==> config.mk <==
export PLATFORM = ihp-sg13g2
export DESIGN_NAME = ahb_lite_interconnect_n
export DESIGN_NICKNAME = d
export VERILOG_FILES = /design/src/rtl/ahb_lite_interconnect_n.sv
export SDC_FILE = /design/constraint.sdc
export NUM_CORES = 1
export LEC_CHECK = 0
export BUFFER_PORTS_ARGS = -buffer_cell sg13g2_buf_2
export CORE_MARGIN = 20
export CORE_UTILIZATION = 35
export DETAILED_ROUTE_END_ITERATION = 8
export PLACE_DENSITY = 0.8
export SYNTH_ARGS = -nofsm -noshare
export SYNTH_HDL_FRONTEND = slang
export SYNTH_SLANG_ARGS = --single-unit
==> constraint.sdc <==
create_clock -name i_hclk -period 3.3 [get_ports i_hclk]
set_input_delay 0.33 -clock i_hclk [delete_from_list [all_inputs] [get_ports i_hclk]]
set_output_delay 0.33 -clock i_hclk [all_outputs]
set_load 0.05 [all_outputs]
==> src/rtl/ahb_lite_interconnect_n.sv <==
// AHB-Lite slave-side interconnect: address decode, default error slave,
// registered data-phase select and response mux, with unmapped-access logging.
module ahb_lite_interconnect_n #(
  parameter int NUM_SLAVES = 2,
  parameter int ADDR_W     = 32,
  parameter int DATA_W     = 64,
  parameter logic [NUM_SLAVES*ADDR_W-1:0] SLAVE_BASE = {32'h1000_0000, 32'h0000_0000},
  parameter logic [NUM_SLAVES*ADDR_W-1:0] SLAVE_MASK = {32'hF000_0000, 32'hF000_0000},
  parameter int ERR_CNT_W  = 16
) (
  input  logic                         i_hclk,
  input  logic                         i_hreset_n,
  input  logic                         i_hsel,
  input  logic [ADDR_W-1:0]            i_haddr,
  input  logic [1:0]                   i_htrans,
  output logic [NUM_SLAVES-1:0]        o_hselx,
  input  logic [NUM_SLAVES-1:0]        i_hreadyoutx,
  input  logic [NUM_SLAVES-1:0]        i_hrespx,
  input  logic [NUM_SLAVES*DATA_W-1:0] i_hrdatax,
  output logic                         o_hready,
  output logic                         o_hresp,
  output logic [DATA_W-1:0]            o_hrdata,
  input  logic                         i_clear_err,
  output logic [ERR_CNT_W-1:0]         o_err_count,
  output logic [ADDR_W-1:0]            o_err_addr
);

  localparam int SEL_W = (NUM_SLAVES < 2) ? 1 : $clog2(NUM_SLAVES + 1);
  localparam logic [SEL_W-1:0] SEL_DEFAULT = SEL_W'(NUM_SLAVES);

  typedef enum logic [1:0] {
    S_IDLE,
    S_ERR1,
    S_ERR2
  } def_state_t;

  def_state_t          r_state;
  def_state_t          w_state_next;
  logic [SEL_W-1:0]    r_sel;
  logic [SEL_W-1:0]    w_idx;
  logic                w_hit;
  logic                w_trigger;
  logic                w_def_ready;
  logic                w_def_resp;
  logic [ERR_CNT_W-1:0] r_err_count;
  logic [ADDR_W-1:0]   r_err_addr;

  // Scan from the top down so the lowest matching index wins on overlap.
  always_comb begin
    w_hit = 1'b0;
    w_idx = SEL_DEFAULT;
    for (int i = NUM_SLAVES - 1; i >= 0; i--) begin
      if (i_hsel && ((i_haddr & SLAVE_MASK[i*ADDR_W +: ADDR_W]) == SLAVE_BASE[i*ADDR_W +: ADDR_W])) begin
        w_hit = 1'b1;
        w_idx = SEL_W'(i);
      end
    end
  end

  always_comb begin
    o_hselx = '0;
    for (int i = 0; i < NUM_SLAVES; i++) begin
      o_hselx[i] = w_hit && (w_idx == SEL_W'(i));
    end
  end

  always_ff @(posedge i_hclk or negedge i_hreset_n) begin
    if (!i_hreset_n) begin
      r_sel <= SEL_DEFAULT;
    end else if (o_hready) begin
      r_sel <= w_idx;
    end
  end

  assign w_trigger = o_hready && !w_hit && i_hsel && i_htrans[1];

  always_ff @(posedge i_hclk or negedge i_hreset_n) begin
    if (!i_hreset_n) begin
      r_state <= S_IDLE;
    end else begin
      r_state <= w_state_next;
    end
  end

  // ERR1 can never retrigger because HREADY is low there, so it always moves on.
  always_comb begin
    w_state_next = S_IDLE;
    w_def_ready  = 1'b1;
    w_def_resp   = 1'b0;
    case (r_state)
      S_IDLE: begin
        if (w_trigger) w_state_next = S_ERR1;
      end
      S_ERR1: begin
        w_def_ready  = 1'b0;
        w_def_resp   = 1'b1;
        w_state_next = S_ERR2;
      end
      S_ERR2: begin
        w_def_resp = 1'b1;
        if (w_trigger) w_state_next = S_ERR1;
      end
      default: w_state_next = S_IDLE;
    endcase
  end

  always_comb begin
    o_hready = w_def_ready;
    o_hresp  = w_def_resp;
    o_hrdata = '0;
    for (int i = 0; i < NUM_SLAVES; i++) begin
      if (r_sel == SEL_W'(i)) begin
        o_hready = i_hreadyoutx[i];
        o_hresp  = i_hrespx[i];
        o_hrdata = i_hrdatax[i*DATA_W +: DATA_W];
      end
    end
  end

  // Clear wins over a same-cycle trigger; the count sticks at all-ones.
  always_ff @(posedge i_hclk or negedge i_hreset_n) begin
    if (!i_hreset_n) begin
      r_err_count <= '0;
      r_err_addr  <= '0;
    end else if (i_clear_err) begin
      r_err_count <= '0;
      r_err_addr  <= '0;
    end else if (w_trigger) begin
      if (r_err_count != '1) r_err_count <= r_err_count + ERR_CNT_W'(1);
      r_err_addr <= i_haddr;
    end
  end

  assign o_err_count = r_err_count;
  assign o_err_addr  = r_err_addr;

endmodule

==> flow_summary_export.csv, run 1 <==
group,metric,value,unit
die,tap_cells,0,
sta,setup_tns,0,ns
clock_tree,cts_buffers,9,
detailed_routing,routed_wirelength,20770,um
sta,fin_skew,0.005607,ns
detailed_routing,vias,3726,
power_and_ir_drop,leakage,573.6,nW
die,io_pins,286,
detailed_routing,viasPerCell,5.285,
grt,grt_max_degree,9,
detailed_routing,routedWlPerCell,29.46,um
clock_tree,cts_max_level,3,
yosys,ys_seq_area_frac,0.4002,
worst_setup_path,required,2.97,ns
worst_setup_path,critPathBufInv,4,
die,dieArea,0.03057,mm2
sta,hold_viol,0,
sta,fmax,0.5058,GHz
die,rows,34,
run,cap_viol_max_count,0,
worst_setup_path,critPathKind,"flop to output pin",
power_and_ir_drop,vdd_ir_drop_max,5.726,mV
clock_tree,cts_tree,"built",
sta,min_period,1.977,ns
detailed_routing,drtAntennaViolNets,0,
yosys,ys.flop_type,"dfrbpq_1",
clock_tree,cts_resized,0,
final_layout,synthToLayoutAreaGrowth,41.88,%
worst_setup_path,setup.worst_path.start_class,"flop",
worst_setup_path,crit_slowest_cell,"dfrbpq_1",
sta,timing.slew.headroom,0.9080,
clock_tree,cts-root-buf,"buf_4",
grt,grt_pass1_vias,3830,
yosys,avgSynthCellArea,16.03,um2
worst_setup_path,worstSetupEndpointType,"output pin",
sta,slew_violations,0,
placed_design,hpwl,18590,um
sta,worst_pin_slew,0.2307,ns
yosys,yosys.cell_types.count,27,
worst_setup_path,critPathMaxFanout,8,
worst_setup_path,critPathMostFrequentCell,"buf_1",
sta,hold_ws,0.2655,ns
final_layout,final_nets,873,
die,start_util,0.3685,
sta,setup_violations,0,
status,status,"finished, final reports clean",
clock_tree,clk_pin_slew_worst_paths,0.05,ns
placed_design,io_buffers,284,
grt,grt_pass1_wl,29530,um
sta,drv_fanout,0,
final_layout,final_cells,705,
die,fp.dieH,174.9,um
final_layout,antenna_cells,0,
detailed_routing,drt_first_pass_iters,4,
clock_tree,clock_path_buffers,2,
yosys,syn-num-nets,567,
power_and_ir_drop,powerDensity,154.6,mW/mm2
grt,antenna_found_initial,0,
worst_setup_path,worst_path_dominant_cell_family,"buffers and inverters",
placed_design,gp_routability_congestion,0.6850,
sta,rsz0062_at_grt,"no",
worst_setup_path,cp.arrival,1.65,ns
clock_tree,postCtsHoldBufs,0,
sta,fin_crit_sh,0.5991,
final_layout,layout-drive-gt1-share,0.4241,
yosys,postSynthRegisterBits,52,
die,die_x,174.9,um
hold_path,hold_class,"input port to flop",
worst_setup_path,worstPathCellList,"buf_1 > buf_1 > buf_1 > mux2_1 > and2_1 > buf_2",
placed_design,dp.cells,692,
yosys,synth-warning-count,1,
clock_tree,post-cts-setup-buffers,0,
grt,grt.total_usage,0.08719,
die,fp.coreArea,0.01727,mm2
grt,grt_overflow,0,
yosys,synthesis.area,0.006365,mm2
clock_tree,cts.sinks,52,
clock_tree,clk_latency,0.23,ns
detailed_routing,drc,0,
worst_setup_path,cpPeakStageDelay,0.30,ns
yosys,syn_inst,397,
detailed_routing,drtIter0Drc,154,
-- flip-flops by register name, summed over array words and instances, names as in the netlist --
signal and cells:
r_sel 2, r_state 2, o_err_addr 32, o_err_count 16
-- cells by family (layout without fill, tap and decap cells) --
kind of cell              count (synthesis)  in the layout  share of synthesized area
xor gates and xnor gates                  7              7                    0.01596
and+or+nand+nor                         179            179                     0.2483
buffers and inverters                    42            350                    0.06870
DFF                                      52             52                     0.4002
AOI/OAI and AO/OA                        49             49                    0.07297
muxes                                    68             68                     0.1938
-- area by class of cell --
| class | count | area, um2 |
|---|---|---|
| Clock buffer | 9 | 130.6 |
| Inverter | 6 | 32.66 |
| Clock inverter | 4 | 21.77 |
| Timing Repair Buffer | 331 | 2918 |
| Fill cell | 987 | 8243 |
| Multi-Input combinational cell | 303 | 3380 |
| Sequential cell | 52 | 2547 |
-- worst paths after layout --
path | slack (ns) | end | depth (start not counted) | start
max | 1.32 | o_hrdata[59] | 6 | r_sel[0]$_DFFE_PN0P_
max reg2reg | 1.52 | o_err_addr[20]$_DFFE_PN0P_ | 9 | r_sel[0]$_DFFE_PN0P_
min | 0.27 | o_err_addr[1]$_DFFE_PN0P_ | 3 | i_haddr[1]
max in group asynchronous | 2.19 | r_sel[0]$_DFFE_PN0P_ | 4 | i_hreset_n
min reg2reg | 0.29 | r_state[0]$_DFF_PN0_ | 1 | r_state[0]$_DFF_PN0_
min in group asynchronous | 0.33 | o_err_count[13]$_DFFE_PN0P_ | 1 | i_hreset_n
-- worst reg2reg max path, stage delays in order (launching register included) --
cell and delay [ns]:
dfrbpq_1 0.30, mux2_1 0.17, mux2_1 0.14, and2_1 0.16, buf_1 0.18, buf_1 0.19
buf_1 0.15, buf_1 0.17, nand2_1 0.10, a21oi_1 0.08
-- metal layers --
metal	global-route usage	routed length [um]
Metal2	0.1909	9415
Metal5	0	0
Metal4	0	324
Metal3	0.1605	11030
-- power breakdown --
group | internal (mW) | total, mW | switching (mW)
Combinational | 0.122 | 0.277 | 0.155
Sequential | 0.876 | 0.884 | 0.00792
Clock | 0.104 | 0.235 | 0.131
-- synthesized netlist by cell type (6+ instances only) --
cell type / instances / area (um2)
a21oi_1: 43 / 390.1
and2_1: 68 / 616.9
and3_1: 7 / 88.91
buf_1: 22 / 159.7
buf_8: 7 / 165.1
dfrbpq_1: 52 / 2547
inv_1: 6 / 32.66
mux2_1: 68 / 1234
nand2_1: 67 / 486.3
nand3_1: 6 / 54.43
nand4_1: 6 / 65.32
nor2_1: 7 / 50.80
nor3_1: 6 / 54.43
xor2_1: 6 / 87.09
-- placed cells by master, fill, tap and decap left out, types with 5 or more instances in the layout --
cell / synthesis / routed
buf_2: 4 / 284
nor2_1: 7 / 7
nor3_1: 6 / 6
and2_1: 68 / 68
nand2_1: 67 / 67
and3_1: 7 / 7
buf_1: 22 / 47
and4_1: 5 / 5
nand3_1: 6 / 6
xor2_1: 6 / 6
inv_1: 6 / 10
dfrbpq_1: 52 / 52
mux2_1: 68 / 68
a21oi_1: 43 / 43
buf_4: 3 / 9
nand4_1: 6 / 6
-- stage by stage --
| step | area (um2) | utilization | setup slack (ns) | power [mW] |
|---|---|---|---|---|
| after global placement | 8878 | 0.5140 | 1.557 | 1.166 |
| final | 9030 | 0.5228 | 1.323 | 1.396 |
| after detailed placement | 8878 | 0.5140 | 1.498 | 1.172 |
| after CTS | 9030 | 0.5228 | 1.296 | 1.402 |
| after floorplan | 6365 | - | 1.896 | 1.051 |
| after global routing | 9030 | 0.5228 | 1.202 | 1.441 |
Note: power is estimated with default switching activity, not from simulation.
==> run 2, diff against run 1 <==
--- a/config.mk
+++ b/config.mk
@@ -5,11 +5,12 @@
 export SDC_FILE = /design/constraint.sdc
 export NUM_CORES = 1
 export LEC_CHECK = 0
+export ABC_AREA = 1
 export BUFFER_PORTS_ARGS = -buffer_cell sg13g2_buf_2
 export CORE_MARGIN = 20
 export CORE_UTILIZATION = 35
 export DETAILED_ROUTE_END_ITERATION = 8
-export PLACE_DENSITY = 0.8
+export PLACE_DENSITY = 0.81
 export SYNTH_ARGS = -nofsm -noshare
 export SYNTH_HDL_FRONTEND = slang
 export SYNTH_SLANG_ARGS = --single-unit
==> constraint.sdc (replaced) <==
create_clock -name i_hclk -period 1.85 [get_ports i_hclk]
set_input_delay 0.185 -clock i_hclk [delete_from_list [all_inputs] [get_ports i_hclk]]
set_output_delay 0.185 -clock i_hclk [all_outputs]
set_load 0.05 [all_outputs]
==> run 2 against run 1 <==
Effect of this change: clock-buffer cell count unchanged; global-route usage rose by 0.35 points; sequential share of layout area rose by 0.43 points; sequential power grew 90%; critical endpoint is now o_hrdata[58].
==> flow_summary_export.csv, run 2 <==
group,metric,value,unit
clock_tree,cts_max_level,3,
yosys,synth_area_leaders,"dfrbpq_1 42%, o21ai_1 15%, nand2_1 15%, inv_1 11%, nand3_1 3.3%",
die,fp.dieH,170.9,um
yosys,ys_seq_area_frac,0.4247,
grt,antenna_found_initial,0,
detailed_routing,viasPerCell,4.881,
sta,fin_ws,0.1584,ns
yosys,yosys.area.top_type,"dfrbpq_1",
detailed_routing,drt_first_pass_iters,4,
status,status,"finished, final reports clean",
worst_setup_path,rrSetupSlack,0.17,ns
yosys,postSynthRegisterBits,52,
grt,grt_max_degree,9,
sta,setup_violations,0,
hold_path,hold_path_depth,3,
yosys,syn_inst,503,
worst_setup_path,critPathMaxFanout,8,
worst_setup_path,worstSetupEndpointType,"output pin",
power_and_ir_drop,leakage,502.0,nW
worst_setup_path,critPathKind,"flop to output pin",
clock_tree,clk_latency,0.22,ns
sta,fmax,0.5911,GHz
clock_tree,postCtsHoldBufs,0,
final_layout,synthToLayoutAreaGrowth,48.40,%
worst_setup_path,required,1.66,ns
yosys,yosysMostFrequentCell,"nand2_1",
sta,timing.slew.headroom,0.9026,
power_and_ir_drop,vdd_ir_drop_max,9.721,mV
clock_tree,cts_buffers,9,
placed_design,pre_cts_ws,-0.01170,ns
worst_setup_path,setup.worst_path.start_class,"flop",
final_layout,largest_register_ff_count,32,
die,rows,33,
run,cap_viol_max_count,0,
placed_design,gp_routability_congestion,0.6156,
die,fp.coreArea,0.01629,mm2
die,tap_cells,0,
detailed_routing,wl_metal4,339,um
yosys,synth-warning-count,1,
detailed_routing,drt-metal2-wl,9812,um
sta,slew_violations,0,
hold_path,hp-start,"i_haddr[5]",
clock_tree,cts_tree,"built",
final_layout,post-route-util,0.5466,
yosys,yosys.cell_types.count,18,
detailed_routing,drtIter0Drc,141,
final_layout,fillers,1010,
placed_design,io_buffers,284,
yosys,ys.flop_type,"dfrbpq_1",
sta,worst_pin_slew,0.2443,ns
die,io_pins,286,
power_and_ir_drop,powerDensity,448.3,mW/mm2
worst_setup_path,r2r_cells,11,
final_layout,layout-drive-gt1-share,0.3956,
sta,min_period,1.692,ns
clock_tree,clk_pin_slew_worst_paths,0.05,ns
die,die_x,170.9,um
final_layout,antenna_cells,0,
grt,grt.total_usage,0.09069,
clock_tree,clock_path_buffers,2,
worst_setup_path,regToRegStartpoint,"o_err_count[1]$_DFFE_PN0P_",
final_layout,final_common_cell,"buf_2",
grt,grt_overflow,0,
final_layout,final_cell_mix,"298 x buf_2, 123 x nand2_1, 122 x inv_1, 100 x o21ai_1, 51 x dfrbpq_1",
grt,grt_pass1_wl,29150,um
detailed_routing,wl_metal3,10570,um
detailed_routing,routedWlPerCell,25.15,um
worst_setup_path,worst_r2r_endpoint,"o_err_count[2]$_DFFE_PN0P_",
sta,setup_tns,0,ns
sta,drv_fanout,0,
detailed_routing,drc,0,
detailed_routing,vias,4022,
die,dieArea,0.02921,mm2
die,start_util,0.3683,
sta,rsz0062_at_grt,"no",
grt,grt_pass1_vias,3926,
yosys,synthTopCellsByCount,"123 x nand2_1, 118 x inv_1, 100 x o21ai_1, 52 x dfrbpq_1",
power_and_ir_drop,finalPower,3.991,mW
clock_tree,cts-root-buf,"buf_4",
yosys,synthesis.area,0.005998,mm2
sta,fin_crit_sh,0.9144,
sta,fin_skew,0.002782,ns
yosys,avgSynthCellArea,11.93,um2
clock_tree,cts.sinks,52,
hold_path,hold_path_end,"o_err_addr[5]$_DFFE_PN0P_",
worst_setup_path,cp.arrival,1.51,ns
final_layout,final_nets,992,
placed_design,hpwl,18320,um
yosys,synth_top_area_frac,0.4247,
yosys,syn-num-nets,673,
hold_path,hold_class,"input port to flop",
detailed_routing,routed_wirelength,20720,um
detailed_routing,drtAntennaViolNets,0,
sta,hold_viol,0,
## run 2: worst max-delay path by stage
stage,start,to,slack (ns),cells past startpoint
after CTS,r_sel[0]$_DFFE_PN0P_,o_hrdata[59],0.01,8
after floorplan,r_state[1]$_DFF_PN0_,o_err_count[13]$_DFFE_PN0P_,0.12,10
after global placement,r_sel[1]$_DFFE_PN1P_,o_err_addr[16]$_DFFE_PN0P_,0.1,10
after global routing,r_sel[1]$_DFFE_PN1P_,o_hrdata[27],0.01,8
final,r_sel[0]$_DFFE_PN0P_,o_hrdata[58],0.16,8
after detailed placement,r_sel[1]$_DFFE_PN1P_,o_err_addr[17]$_DFFE_PN0P_,-0.01,10
## run 2: cell type report
class | instances | area (um2) | share of cell area
inverters | 118 | 642.3 | 0.07216
repair buffers | 335 | 2972 | 0.3339
flip-flops and latches | 52 | 2549 | 0.2864
multi-input cells | 306 | 2586 | 0.2905
clock buffers | 9 | 130.6 | 0.01468
clock inverters | 4 | 21.77 | 0.002446
## run 2: what timing repair did
item / 4_1_cts / 5_1_grt
endpoints found under the setup margin: 16 / 31
setup buffers: 3 / 0
gates resized for setup: 2 / 9
pin swaps: 1 / 0
## run 2: metal layers
layer	GRT usage	vias to the layer above	part of all wire
Metal5	0	-	0
Metal4	0.0007878	0	0.016
Metal3	0.1596	41	0.51
Metal2	0.2073	1769	0.47
Metal1	-	2212	-
## run 2: critical path: stages (launching register included)
cell	delay, ns
dfrbpq_1	0.20
nand2_1	0.06
buf_1	0.16
buf_2	0.16
buf_1	0.16
buf_2	0.16
buf_2	0.15
o21ai_1	0.08
buf_2	0.15
## run 2: cells by family (layout without fill, tap and decap cells)
| group | count (synthesis) | count (layout) | share of synthesized area |
|---|---|---|---|
| buffers and inverters | 145 | 466 | 0.1461 |
| multiplexers | 1 | 1 | 0.003025 |
| flip-flops | 52 | 52 | 0.4247 |
| AND/OR/NAND/NOR | 203 | 203 | 0.2713 |
| AO/OA/AOI/OAI | 102 | 102 | 0.1549 |
## run 2: through the flow
step	instance area (um2)	std cells	hold slack [ns]
after global routing	8901	824	0.09759
after CTS	8880	824	0.1064
after global placement	8698	808	0.2603
after detailed placement	8698	808	0.2666
after floorplan	5998	503	0.2464
final	8901	824	0.1198
## run 2: where the power goes
part / internal [mW] / switching [mW]
registers: 1.64 / 0.0368
clock network: 0.186 / 0.231
logic: 0.521 / 1.37
total: 2.35 / 1.64
